===== src/rtl/ex_stage_pkg.sv =====
// Shared definitions for the execute stage: opcode map, run-state value, opcode classes.
// Defining EX_OVF_FLAG_EN enables the signed-overflow flag (vf) and the BV/BNV branches.
package ex_stage_pkg;

  localparam int DATA_W = 16;
  localparam logic EXEC = 1'b1;

  typedef enum logic [4:0] {
    OP_NOP   = 5'd0,
    OP_HALT  = 5'd1,
    OP_LOAD  = 5'd2,
    OP_STORE = 5'd3,
    OP_LDIH  = 5'd4,
    OP_ADD   = 5'd5,
    OP_ADDI  = 5'd6,
    OP_ADDC  = 5'd7,
    OP_SUB   = 5'd8,
    OP_SUBI  = 5'd9,
    OP_SUBC  = 5'd10,
    OP_CMP   = 5'd11,
    OP_AND   = 5'd12,
    OP_OR    = 5'd13,
    OP_XOR   = 5'd14,
    OP_SLL   = 5'd15,
    OP_SRL   = 5'd16,
    OP_SLA   = 5'd17,
    OP_SRA   = 5'd18,
    OP_JUMP  = 5'd19,
    OP_JMPR  = 5'd20,
    OP_BZ    = 5'd21,
    OP_BNZ   = 5'd22,
    OP_BN    = 5'd23,
    OP_BNN   = 5'd24,
    OP_BC    = 5'd25,
    OP_BNC   = 5'd26,
    OP_BV    = 5'd27,
    OP_BNV   = 5'd28
  } opcode_t;

  function automatic opcode_t decode_op(input logic [DATA_W-1:0] ir);
    return opcode_t'(ir[15:11]);
  endfunction

  function automatic logic is_add_op(input opcode_t op);
    return (op == OP_ADD) || (op == OP_ADDI) || (op == OP_ADDC);
  endfunction

  function automatic logic is_sub_op(input opcode_t op);
    return (op == OP_SUB) || (op == OP_SUBI) || (op == OP_SUBC) || (op == OP_CMP);
  endfunction

  function automatic logic is_logic_op(input opcode_t op);
    return (op == OP_AND) || (op == OP_OR) || (op == OP_XOR);
  endfunction

  function automatic logic is_shift_op(input opcode_t op);
    return (op == OP_SLL) || (op == OP_SRL) || (op == OP_SLA) || (op == OP_SRA);
  endfunction

  function automatic logic sets_flags(input opcode_t op);
    return is_add_op(op) || is_sub_op(op) || is_logic_op(op) || is_shift_op(op);
  endfunction

endpackage


===== src/rtl/ex_alu.sv =====
// Combinational 16-bit ALU of the execute stage: result, carry/borrow and signed overflow.
// The carry-in is consumed only by ADDC and SUBC.
module ex_alu
  import ex_stage_pkg::*;
(
  input  logic [4:0]  op,
  input  logic [15:0] a,
  input  logic [15:0] b,
  input  logic        cin,
  output logic [15:0] result,
  output logic        cout,
  output logic        ovf
);

  opcode_t            opc;
  logic               add_cin;
  logic               sub_bin;
  logic [16:0]        sum;
  logic [16:0]        diff;
  logic               add_ovf;
  logic               sub_ovf;
  logic [3:0]         amt;
  logic [16:0]        sll_full;
  logic [16:0]        srl_full;
  logic signed [16:0] sra_in;
  logic signed [16:0] sra_full;
  logic [14:0]        sla_body;
  logic [3:0]         sla_idx;
  logic               sla_out;

  assign opc     = opcode_t'(op);
  assign add_cin = (opc == OP_ADDC) ? cin : 1'b0;
  assign sub_bin = (opc == OP_SUBC) ? cin : 1'b0;
  assign sum     = {1'b0, a} + {1'b0, b} + {16'd0, add_cin};
  assign diff    = {1'b0, a} - {1'b0, b} - {16'd0, sub_bin};
  assign add_ovf = (a[15] == b[15]) && (sum[15] != a[15]);
  assign sub_ovf = (a[15] != b[15]) && (diff[15] != a[15]);

  // Shifters carry one guard bit so the last bit shifted out lands in cout (0 for amount 0)
  assign amt      = b[3:0];
  assign sll_full = {1'b0, a} << amt;
  assign srl_full = {a, 1'b0} >> amt;
  assign sra_in   = {a, 1'b0};
  assign sra_full = sra_in >>> amt;
  assign sla_body = a[14:0] << amt;
  assign sla_idx  = 4'd15 - amt;
  assign sla_out  = (amt == 4'd0) ? 1'b0 : a[sla_idx];

  always_comb begin
    result = '0;
    cout   = 1'b0;
    ovf    = 1'b0;
    case (opc)
      OP_ADD, OP_ADDI, OP_ADDC: begin
        result = sum[15:0];
        cout   = sum[16];
        ovf    = add_ovf;
      end
      OP_LOAD, OP_STORE, OP_LDIH, OP_JMPR,
      OP_BZ, OP_BNZ, OP_BN, OP_BNN, OP_BC, OP_BNC, OP_BV, OP_BNV: begin
        result = sum[15:0];
      end
      OP_SUB, OP_SUBI, OP_SUBC, OP_CMP: begin
        result = diff[15:0];
        cout   = diff[16];
        ovf    = sub_ovf;
      end
      OP_AND: result = a & b;
      OP_OR:  result = a | b;
      OP_XOR: result = a ^ b;
      OP_SLL: begin
        result = sll_full[15:0];
        cout   = sll_full[16];
      end
      OP_SRL: begin
        result = srl_full[16:1];
        cout   = srl_full[0];
      end
      OP_SLA: begin
        result = {a[15], sla_body};
        cout   = sla_out;
      end
      OP_SRA: begin
        result = sra_full[16:1];
        cout   = sra_full[0];
      end
      OP_JUMP: result = b;
      default: begin
        result = '0;
        cout   = 1'b0;
        ovf    = 1'b0;
      end
    endcase
  end

endmodule


===== src/rtl/ex_stage.sv =====
// Execute stage: ALU, zero/negative/carry flags, branch resolution and the EX/MEM latch.
// Defining EX_OVF_FLAG_EN adds the vf overflow flag output and the BV/BNV branches.
module ex_stage
  import ex_stage_pkg::*;
(
  input  logic        clock,
  input  logic        reset,
  input  logic        state,
  input  logic [15:0] ex_ir,
  input  logic [15:0] reg_A,
  input  logic [15:0] reg_B,
  input  logic [15:0] smdr,
  output logic [15:0] mem_ir,
  output logic [15:0] reg_C,
  output logic [15:0] smdr1,
  output logic        dw,
  output logic        zf,
  output logic        nf,
  output logic        cf,
`ifdef EX_OVF_FLAG_EN
  output logic        vf,
`endif
  output logic        branch_taken,
  output logic [15:0] branch_target
);

  opcode_t     op;
  logic        run;
  logic [15:0] alu_result;
  logic        alu_cout;
  logic        alu_ovf;
  logic        cond;

  assign op  = decode_op(ex_ir);
  assign run = (state == EXEC);

  ex_alu u_alu (
    .op     (ex_ir[15:11]),
    .a      (reg_A),
    .b      (reg_B),
    .cin    (cf),
    .result (alu_result),
    .cout   (alu_cout),
    .ovf    (alu_ovf)
  );

`ifndef EX_OVF_FLAG_EN
  logic ovf_unused;
  assign ovf_unused = alu_ovf;
`endif

  // Branch conditions look at the flags registered by the previous instruction
  always_comb begin
    cond = 1'b0;
    case (op)
      OP_BZ:            cond = zf;
      OP_BNZ:           cond = !zf;
      OP_BN:            cond = nf;
      OP_BNN:           cond = !nf;
      OP_BC:            cond = cf;
      OP_BNC:           cond = !cf;
`ifdef EX_OVF_FLAG_EN
      OP_BV:            cond = vf;
      OP_BNV:           cond = !vf;
`endif
      OP_JUMP, OP_JMPR: cond = 1'b1;
      default:          cond = 1'b0;
    endcase
  end

  assign branch_taken  = run && cond;
  assign branch_target = alu_result;

  // EX/MEM boundary
  always_ff @(posedge clock or negedge reset) begin
    if (!reset) begin
      mem_ir <= '0;
      reg_C  <= '0;
      smdr1  <= '0;
      dw     <= 1'b0;
      zf     <= 1'b0;
      nf     <= 1'b0;
      cf     <= 1'b0;
    end else if (run) begin
      mem_ir <= ex_ir;
      reg_C  <= alu_result;
      smdr1  <= smdr;
      dw     <= (op == OP_STORE);
      if (sets_flags(op)) begin
        zf <= (alu_result == 16'd0);
        nf <= alu_result[15];
        cf <= alu_cout;
      end
    end
  end

`ifdef EX_OVF_FLAG_EN
  always_ff @(posedge clock or negedge reset) begin
    if (!reset) begin
      vf <= 1'b0;
    end else if (run && sets_flags(op)) begin
      vf <= alu_ovf;
    end
  end
`endif

endmodule


===== config.mk =====
export PLATFORM = asap7
export DESIGN_NAME = ex_stage
export DESIGN_NICKNAME = d
export VERILOG_FILES = /design/src/rtl/ex_stage_pkg.sv /design/src/rtl/ex_alu.sv /design/src/rtl/ex_stage.sv
export SDC_FILE = /design/constraint.sdc
export NUM_CORES = 1
export LEC_CHECK = 0
export BUFFER_PORTS_ARGS = -buffer_cell BUFx4_ASAP7_75t_R
export CAP_MARGIN = 5
export CELL_PAD_IN_SITES_DETAIL_PLACEMENT = 0
export CELL_PAD_IN_SITES_GLOBAL_PLACEMENT = 2
export CORE_UTILIZATION = 40
export CORNER = BC
export DETAILED_ROUTE_END_ITERATION = 12
export MAX_ROUTING_LAYER = M5
export PLACE_DENSITY = 0.95
export SLEW_MARGIN = 10
export SYNTH_ARGS = -nofsm -noshare
export SYNTH_HDL_FRONTEND = slang
export SYNTH_SLANG_ARGS = --single-unit

===== constraint.sdc =====
# times in ps, capacitances in fF
create_clock -name clock -period 1015 [get_ports clock]
set_input_delay 152.25 -clock clock [delete_from_list [all_inputs] [get_ports clock]]
set_output_delay 152.25 -clock clock [all_outputs]
set_load 10 [all_outputs]

==> flow_metrics.py, run 1 <==
metrics = {
    "outcome": {
        "status": "finished, final reports clean",
    },
    "power_and_ir_drop": {
        "p_int_mw": 0.2032,
        "power_density_mw_per_mm2": 3079,
        "switching_share_pct": 46.83,
        "clkPwrFrac_pct": 11.9,
        "p_leak_nw": 77.04,
        "p_comb_share_pct": 67.9,
        "vdd_drop_max_mv": 2.932,
        "seq_power_share_pct": 20.3,
        "netSwitchingPower_mw": 0.1790,
        "finalPower_mw": 0.3822,
    },
    "clock_network": {
        "clock_sinks": 52,
        "tritoncts": "built",
        "postCtsSetupBuffers": 0,
        "clockBufferDepth": 2,
        "cts-root-buf": "BUFx4",
        "cts_hold_buf": 0,
        "insertion_delay_ps": 44,
        "htree_levels": 2,
        "cts_buffers": 5,
        "cts_resized": 0,
        "clk_pin_slew_worst_paths_ps": 21,
    },
    "final_layout": {
        "fill_cells": 1508,
        "diodes": 0,
        "final_util_pct": 45.62,
        "regArea_sq_um": 19.71,
        "syn_to_final_growth_pct": 13.00,
        "nets": 1145,
        "multi_input_area_sq_um": 78.92,
        "layout-drive-gt1-share_pct": 45.12,
    },
    "detailed_routing": {
        "dr.pass1.iters": 4,
        "viasPerCell": 8.145,
        "num_vias": 9749,
        "drtIter0Drc": 335,
        "wl_per_cell_um": 2.725,
        "antenna_left": 0,
        "drc": 0,
        "routed_wl_mm": 3.262,
    },
    "critical_path": {
        "r2r-end": "zf$_DFFE_PN0P_",
        "r2r_start": "cf$_DFFE_PN0P_",
        "critPathRequiredTime_ps": 863,
        "cpPeakStageDelay_ps": 51,
        "crit_path_start_kind": "input pin",
        "crit_cells": 15,
        "worstSetupPathType": "input pin to output pin",
        "crit_fanout": 66,
        "reg2reg_depth": 12,
        "cp_cell_sequence": "BUFx4 > INVx2 > FAx1 > FAx1 > NOR2x1 > OA21x2 > OA211x2 > AO221x1 > NAND2x1 > AOI221x1 > OA21x2 > XNOR2x2 > AOI221x1 > INVx1 > BUFx4",
        "path_delay_family": "compound AO/OA/AOI/OAI gates",
        "cp_slowest_cell": "INVx2",
        "cp-end-kind": "output pin",
        "critPathLaunch": "reg_B[0]",
        "crit_end": "branch_target[15]",
        "worst-path-buf-inv": 4,
        "reg2reg_slack_ps": 591,
        "arrival_ps": 595,
    },
    "logic_synthesis": {
        "synth-seq-cells": 52,
        "synth_top_area_cell": "DFFASRHQNx1",
        "syn_inst": 955,
        "async_reset_ff_share_pct": 100.0,
        "synth.area.top_cells": "DFFASRHQNx1, AO21x1, AND2x2",
        "ys.flop_type": "DFFASRHQNx1",
        "ys_warn_count": 1,
        "synth.cell_area_sq_um": 109.9,
        "synth.avg_cell_area_sq_um": 0.1151,
        "ys_seq_area_share_pct": 17.94,
        "synth_top_cell_area_share_pct": 17.94,
        "yosys.cell_types.count": 52,
    },
    "floorplan": {
        "core.rowCount": 61,
        "dieArea_sq_um": 345.0,
        "fp.coreArea_sq_um": 272.2,
        "start_util_pct": 40.37,
        "ios": 136,
        "die_x_um": 18.57,
        "die_h_um": 18.57,
    },
    "placed_design": {
        "dpl.hpwl_mm": 2.534,
        "numPortBuffers": 135,
        "pre_cts_ws_ps": 276.8,
        "place.gp.congestion": 0.7092,
    },
    "sta": {
        "fmax_ghz": 1.338,
        "maxSlewViolCount": 0,
        "fin_skew_ps": 2.394,
        "min_period_ps": 747.5,
        "setup-tns-final_ps": 0,
        "setup_viol": 0,
        "post-route-period-util_pct": 73.64,
        "relSlewSlack_pct": 23.01,
        "rsz0062_at_grt": "false",
        "hold_viol": 0,
        "postLayoutSetupSlackWorst_ps": 267.5,
        "worst_pin_slew_ps": 246.4,
    },
    "job": {
        "maxCapViolations": 0,
    },
    "global_routing": {
        "grtUsageTotal_pct": 14.34,
        "grt_max_degree": 67,
        "grt_pass1_vias": 8289,
        "overflow": 0,
        "grt_pass1_wl_mm": 4.796,
    },
    "hold_path": {
        "hold_class": "flop to flop",
    },
}
[Yosys cell counts (14+ instances only)]
library cell,number
OR3x1,27
BUFx2,46
BUFx3,20
NOR2x1,21
AND3x1,18
XNOR2x2,42
DFFASRHQNx1,52
AND4x1,14
OR2x2,17
OAI21x1,17
INVx1,106
OA211x2,52
NAND2x1,68
AND2x2,97
AO21x1,107
XOR2x2,16
MAJx2,23
AOI21x1,17
OA21x2,62
[state kept, by name, indices dropped and copies added, names as in the netlist]
| signal | flops |
|---|---|
| mem_ir | 16 |
| reg_C | 16 |
| smdr1 | 16 |
| cf | 1 |
| dw | 1 |
| nf | 1 |
| zf | 1 |
[power groups by stage]
stage,combinational [mW],sequential (mW),clock [mW]
2_1_floorplan,0.207,0.0788,0
4_1_cts,0.259,0.0775,0.0465
3_5_place_dp,0.258,0.0793,0
6_report,0.260,0.0774,0.0453
3_3_place_gp,0.258,0.0792,0
5_1_grt,0.267,0.0778,0.0486
[worst register-to-register path, stage by stage, from the launching register on]
cell and delay [ps]:
DFFASRHQNx1 61, OR4x1 36, FAx1 42, FAx1 44
NAND2x1 19, OA21x2 20, XNOR2x2 22, OA222x2 24
AND5x1 37, AND5x1 33, AND4x1 23, AND5x1 29
AO32x2 21
[layout make-up]
class,count,share of cell area (%)
clock buffers,6,0.5989
repair buffers,135,11.10
clock inverters,2,0.1292
flip-flops and latches,52,15.88
inverters,112,4.039
tie cells,52,1.832
well taps,122,2.865
multi-input cells,716,63.56
[cells by family after synthesis]
| family | share of synthesized area [%] |
|---|---|
| AO/OA/AOI/OAI | 35.06 |
| AND/OR/NAND/NOR | 24.50 |
| buffers and inverters | 10.19 |
| XOR/XNOR | 8.785 |
| flip-flops | 17.94 |
| adder cells (fa/ha/maj) | 3.490 |
| other | 0.03981 |
[routing by layer]
layer | vias up | routed length [um] | global-route usage (%)
M1 | 3533 | - | -
M2 | 5389 | 1266 | 26.70
M3 | 753 | 1541 | 21.85
M4 | 74 | 370 | 2.773
M5 | 0 | 83 | 2.259
M6 | 0 | 0 | -
M7 | - | 0 | -
[cell usage in the layout (no fill, tap or decap), types with 3 or more instances in the layout]
| cell | n |
|---|---|
| BUFx4 | 140 |
| AO21x1 | 107 |
| INVx1 | 106 |
| AND2x2 | 97 |
| NAND2x1 | 68 |
| OA21x2 | 62 |
| OA211x2 | 52 |
| DFFASRHQNx1 | 52 |
| TIEHIx1 | 52 |
| XNOR2x2 | 42 |
| OR3x1 | 27 |
| MAJx2 | 23 |
| NOR2x1 | 21 |
| AND3x1 | 18 |
| OAI21x1 | 17 |
| OR2x2 | 17 |
| AOI21x1 | 17 |
| XOR2x2 | 16 |
| AND4x1 | 14 |
| AO221x1 | 13 |
| AO22x1 | 11 |
| AO32x1 | 10 |
| AOI211x1 | 10 |
| OR4x1 | 8 |
| OR5x1 | 7 |
| AOI22x1 | 7 |
| AO222x2 | 6 |
| AOI221x1 | 6 |
| AND5x1 | 6 |
| INVx2 | 4 |
| FAx1 | 4 |
| INVx3 | 3 |
| OA22x2 | 3 |
| NAND3x1 | 3 |
[per-stage QoR]
step | cells | hold WS [ps] | area (sq um)
4_1_cts | 1197 | 48.07 | 124.2
3_5_place_dp | 1189 | 47.59 | 123.3
2_1_floorplan | 1006 | 42.31 | 112.1
5_1_grt | 1197 | 49.56 | 124.2
3_3_place_gp | 1189 | 47.55 | 123.3
6_report | 1197 | 47.85 | 124.2
[worst min-delay path by stage]
| stage | start | endpoint | slack (ps) | cells after the start |
|---|---|---|---|---|
| 3_5_place_dp | mem_ir[3]$_DFFE_PN0P_ | mem_ir[3]$_DFFE_PN0P_ | 48 | 2 |
| 4_1_cts | mem_ir[9]$_DFFE_PN0P_ | mem_ir[9]$_DFFE_PN0P_ | 48 | 2 |
| 5_1_grt | mem_ir[5]$_DFFE_PN0P_ | mem_ir[5]$_DFFE_PN0P_ | 50 | 2 |
| 2_1_floorplan | cf$_DFFE_PN0P_ | cf$_DFFE_PN0P_ | 42 | 1 |
| 3_3_place_gp | mem_ir[4]$_DFFE_PN0P_ | mem_ir[4]$_DFFE_PN0P_ | 48 | 2 |
| 6_report | smdr1[9]$_DFFE_PN0P_ | smdr1[9]$_DFFE_PN0P_ | 48 | 2 |
No activity file was read; power rests on OpenSTA's default activity.
==> inputs of run 2 (changes only) <==
Settings changed: CORE_UTILIZATION 40 to 37.
Clock period 1015 ps to 720 ps, I/O delays scaled along.
==> flow_metrics.py, run 2 (synthesis results as in run 1) <==
metrics = {
    "outcome": {
        "status": "finished, final reports clean",
    },
    "detailed_routing": {
        "dr.pass1.iters": 4,
        "wl_per_cell_um": 2.677,
        "num_vias": 9658,
        "viasPerCell": 8.028,
        "routed_wl_mm": 3.220,
        "antenna_left": 0,
        "drc": 0,
        "drtIter0Drc": 388,
    },
    "final_layout": {
        "layout_commonest_cell": "BUFx4",
        "layout-drive-gt1-share_pct": 45.22,
        "syn_to_final_growth_pct": 13.20,
        "top_regs": "mem_ir x16, reg_C x16, smdr1 x16",
        "mostFrequentLayoutCells": "BUFx4, AO21x1, INVx1",
        "final_util_pct": 42.58,
        "nets": 1147,
        "diodes": 0,
    },
    "global_routing": {
        "grtUsageTotal_pct": 13.40,
        "grt_pass1_wl_mm": 4.794,
        "grt_max_degree": 66,
        "use_m2_pct": 25.82,
        "grt-busiest-layer": "M2",
        "overflow": 0,
        "m3_usage_pct": 20.62,
        "grt_util_m4_pct": 1.666,
        "grt_pass1_vias": 8188,
    },
    "floorplan": {
        "die_x_um": 19.23,
        "start_util_pct": 37.62,
        "core.rowCount": 63,
        "die_h_um": 19.23,
        "ios": 136,
        "fp.coreArea_sq_um": 292.1,
        "dieArea_sq_um": 369.9,
    },
    "placed_design": {
        "numPortBuffers": 135,
        "place.gp.congestion": 0.6838,
        "dpl.hpwl_mm": 2.524,
        "pre_cts_ws_ps": 92.61,
    },
    "clock_network": {
        "postCtsSetupBuffers": 0,
        "cts_hold_buf": 0,
        "cts_resized": 0,
        "clockBufferDepth": 2,
        "clock_sinks": 52,
        "htree_levels": 2,
        "insertion_delay_ps": 43,
        "cts-root-buf": "BUFx4",
        "tritoncts": "built",
        "clk_pin_slew_worst_paths_ps": 19,
        "cts_buffers": 5,
    },
    "critical_path": {
        "r2r-end": "zf$_DFFE_PN0P_",
        "cp_slowest_cell": "FAx1",
        "cp_cell_sequence": "BUFx4 > INVx1 > OR3x1 > OR4x1 > FAx1 > FAx1 > NAND2x1 > OA211x2 > OA31x2 > OA31x2 > OA221x2 > OA21x2 > XOR2x2 > AOI221x1 > INVx1 > BUFx4",
        "r2r_start": "cf$_DFFE_PN0P_",
        "cp-end-kind": "output pin",
        "crit_end": "branch_target[14]",
        "reg2reg_depth": 12,
        "reg2reg_slack_ps": 297,
        "critPathRequiredTime_ps": 612,
        "crit_path_start_kind": "input pin",
        "worst-path-buf-inv": 4,
        "arrival_ps": 528,
        "path_delay_family": "compound AO/OA/AOI/OAI gates",
        "worstSetupPathType": "input pin to output pin",
        "crit_cells": 16,
        "critPathLaunch": "ex_ir[14]",
        "crit_fanout": 15,
        "cpPeakStageDelay_ps": 44,
    },
    "hold_path": {
        "holdPathStages": 2,
        "hold_class": "flop to flop",
    },
    "sta": {
        "fin_skew_ps": 2.409,
        "relSlewSlack_pct": 54.95,
        "fmax_ghz": 1.574,
        "rsz0062_at_grt": "false",
        "post-route-period-util_pct": 88.27,
        "min_period_ps": 635.5,
        "postLayoutSetupSlackWorst_ps": 84.49,
        "setup-tns-final_ps": 0,
        "maxSlewViolCount": 0,
        "hold_viol": 0,
        "setup_viol": 0,
        "worst_pin_slew_ps": 144.2,
    },
    "power_and_ir_drop": {
        "finalPower_mw": 0.5339,
        "power_density_mw_per_mm2": 4293,
        "vdd_drop_max_mv": 1.228,
        "p_leak_nw": 77.07,
    },
    "job": {
        "maxCapViolations": 0,
    },
}
## run 2: cell types whose count changed in the layout (fill, tap and decap cells not counted), sizes merged
cell / delta
BUF: +4
INV: -2
## run 2: where the power goes
part	internal, mW	leakage [nW]	switching (mW)	total, mW
combinational	0.155	70.4	0.211	0.366
clock	0.0265	0.620	0.0324	0.0589
sequential	0.104	6.07	0.00554	0.109
total	0.285	77.1	0.248	0.534
## run 2: cell type report
class / instances / area (sq um)
Clock buffer: 8 / 0.8311
Fill cell: 1501 / 167.7
Inverter: 112 / 5.016
Multi-Input combinational cell: 716 / 78.92
Sequential cell: 52 / 19.71
Tap cell: 126 / 3.674
Tie cell: 52 / 2.274
Timing Repair Buffer: 137 / 13.95
## run 2: tightest hold or removal path, cell delays in order (launching register included)
cell and delay (ps):
DFFASRHQNx1 39, INVx1 7, AO21x1 15
## run 2: through the flow
| stage | hold slack (ps) | std cells | instance area (sq um) |
|---|---|---|---|
| 2_1_floorplan | 42.31 | 1006 | 112.1 |
| 3_3_place_gp | 47.53 | 1195 | 123.6 |
| 3_5_place_dp | 47.59 | 1195 | 123.6 |
| 4_1_cts | 47.84 | 1203 | 124.4 |
| 5_1_grt | 49.35 | 1203 | 124.4 |
| 6_report | 47.77 | 1203 | 124.4 |
## run 2: routing by layer
| layer | vias up | wire length, um |
|---|---|---|
| M7 | - | 0 |
| M6 | 0 | 0 |
| M5 | 0 | 74 |
| M4 | 72 | 373 |
| M3 | 728 | 1518 |
| M2 | 5320 | 1253 |
| M1 | 3538 | - |
## run 2: worst min path at each step
stage / end / slack [ps] / startpoint
detailed placement: smdr1[0]$_DFFE_PN0P_ / 48 / smdr1[0]$_DFFE_PN0P_
CTS: mem_ir[9]$_DFFE_PN0P_ / 48 / mem_ir[9]$_DFFE_PN0P_
finish: mem_ir[5]$_DFFE_PN0P_ / 48 / mem_ir[5]$_DFFE_PN0P_
global placement: smdr1[3]$_DFFE_PN0P_ / 48 / smdr1[3]$_DFFE_PN0P_
global route: mem_ir[5]$_DFFE_PN0P_ / 49 / mem_ir[5]$_DFFE_PN0P_
floorplan: cf$_DFFE_PN0P_ / 42 / cf$_DFFE_PN0P_
==> inputs of run 3 (changes only) <==
Clock period 720 ps to 680 ps, I/O delays scaled along.
==> flow_metrics.py, run 3 (synthesis results as in run 1) <==
metrics = {
    "outcome": {
        "status": "finished, final reports clean",
    },
    "critical_path": {
        "crit_fanout": 15,
        "crit_path_start_kind": "input pin",
        "cpPeakStageDelay_ps": 42,
        "cp_slowest_cell": "FAx1",
        "critPathRequiredTime_ps": 578,
        "r2r-end": "zf$_DFFE_PN0P_",
        "worstSetupPathType": "input pin to output pin",
        "cp-end-kind": "output pin",
        "r2r_start": "cf$_DFFE_PN0P_",
        "cp_cell_sequence": "BUFx4 > INVx1 > OR3x1 > OR4x1 > FAx1 > FAx1 > NAND2x1 > OA211x2 > OA211x2 > OA31x2 > OA221x2 > OA21x2 > XOR2x2 > AOI221x1 > INVx1 > BUFx4",
        "arrival_ps": 517,
        "reg2reg_slack_ps": 259,
        "reg2reg_depth": 12,
    },
    "detailed_routing": {
        "antenna_left": 0,
        "viasPerCell": 8.008,
        "wl_per_cell_um": 2.686,
        "num_vias": 9626,
        "routed_wl_mm": 3.228,
        "drc": 0,
        "dr.pass1.iters": 4,
        "drtIter0Drc": 309,
    },
    "sta": {
        "worst_pin_slew_ps": 241.4,
        "setup_viol": 0,
        "maxSlewViolCount": 0,
        "setup-tns-final_ps": 0,
        "fmax_ghz": 1.615,
        "hold_viol": 0,
        "post-route-period-util_pct": 91.03,
        "fin_skew_ps": 2.589,
        "relSlewSlack_pct": 24.58,
        "min_period_ps": 619.0,
        "rsz0062_at_grt": "false",
        "postLayoutSetupSlackWorst_ps": 60.96,
    },
    "final_layout": {
        "fill_cells": 1517,
        "diodes": 0,
        "syn_to_final_growth_pct": 13.42,
        "design_area_sq_um": 124.6,
        "top_regs": "mem_ir x16, reg_C x16, smdr1 x16",
        "mostFrequentLayoutCells": "BUFx4, AO21x1, INVx1",
        "nets": 1146,
        "layout_commonest_cell": "BUFx4",
        "layout-drive-gt1-share_pct": 45.17,
    },
    "clock_network": {
        "insertion_delay_ps": 44,
        "clk_pin_slew_worst_paths_ps": 21,
        "cts_resized": 0,
        "cts_hold_buf": 0,
        "clockBufferDepth": 2,
        "postCtsSetupBuffers": 0,
        "htree_levels": 2,
        "cts-root-buf": "BUFx4",
        "tritoncts": "built",
        "cts_buffers": 5,
        "clock_sinks": 52,
    },
    "floorplan": {
        "die_x_um": 19.23,
        "ios": 136,
        "die_h_um": 19.23,
        "dieArea_sq_um": 369.9,
        "core.rowCount": 63,
        "start_util_pct": 37.62,
        "fp.coreArea_sq_um": 292.1,
    },
    "power_and_ir_drop": {
        "p_leak_nw": 77.37,
        "vdd_drop_max_mv": 1.856,
        "power_density_mw_per_mm2": 4672,
    },
    "placed_design": {
        "place_area_sq_um": 123.5,
        "dpl.hpwl_mm": 2.537,
        "numPortBuffers": 135,
        "pre_cts_ws_ps": 66.46,
        "place.gp.congestion": 0.6807,
    },
    "hold_path": {
        "hold-path-endpoint": "smdr1[3]$_DFFE_PN0P_",
        "hold_class": "flop to flop",
        "holdPathStages": 2,
        "min_from": "smdr1[3]$_DFFE_PN0P_",
    },
    "global_routing": {
        "grt_max_degree": 66,
        "overflow": 0,
        "grtUsageTotal_pct": 13.37,
        "grt_pass1_vias": 8218,
        "grt_pass1_wl_mm": 4.793,
    },
    "job": {
        "maxCapViolations": 0,
    },
}
-- run 3: cell count changes in the layout (fill, tap and decap cells not counted), sizes merged --
cell,previous run,this run
BUF,145,144
-- run 3: how the worst max path moves through the flow --
| stage | from | to | slack, ps | cells after the start |
|---|---|---|---|---|
| after global placement | ex_ir[14] | branch_target[14] | 70 | 16 |
| after CTS | ex_ir[14] | branch_target[14] | 66 | 16 |
| after floorplan | ex_ir[14] | branch_target[14] | 102 | 15 |
| final | ex_ir[14] | branch_target[14] | 61 | 16 |
| after global routing | ex_ir[14] | branch_target[15] | 46 | 17 |
| after detailed placement | ex_ir[14] | branch_target[14] | 66 | 16 |
-- run 3: final cells by class --
| class | instances | area (sq um) | share of cell area, % |
|---|---|---|---|
| timing repair buffer | 136 | 13.87 | 11.13 |
| tie | 52 | 2.274 | 1.825 |
| sequential | 52 | 19.71 | 15.82 |
| tap | 126 | 3.674 | 2.948 |
| inverter | 112 | 5.016 | 4.025 |
| clock buffer | 8 | 1.152 | 0.9243 |
| multi-input combinational | 716 | 78.92 | 63.33 |
-- run 3: report_power, final --
part,internal [mW],switching (mW)
Combinational,0.164,0.223
Clock,0.0441,0.0352
Sequential,0.110,0.00593
-- run 3: critical path, delay by kind of cell --
kind | cells | cell delay [ps]
AOI/OAI and AO/OA | 6 | 134
and+or+nand+nor | 3 | 89
adders and majority gates | 2 | 84
buffers and inverters | 4 | 77
xor gates and xnor gates | 1 | 24
-- run 3: through the flow --
stage	std cells	hold WS, ps	util, %	power (mW)
floorplan	1006	42.31	-	0.4261
global placement	1194	47.60	42.27	0.5039
detailed placement	1194	47.57	42.27	0.5040
CTS	1202	47.95	42.66	0.5831
global route	1202	48.84	42.66	0.5992
finish	1202	47.80	42.66	0.5822
-- run 3: per-layer routing --
layer | global-route usage [%] | vias to the layer above | wire length, um
M5 | 2.300 | 0 | 93
M3 | 20.12 | 655 | 1514
M4 | 1.836 | 70 | 334
M6 | - | 0 | 0
M1 | - | 3537 | -
M2 | 25.60 | 5364 | 1285
M7 | - | - | 0
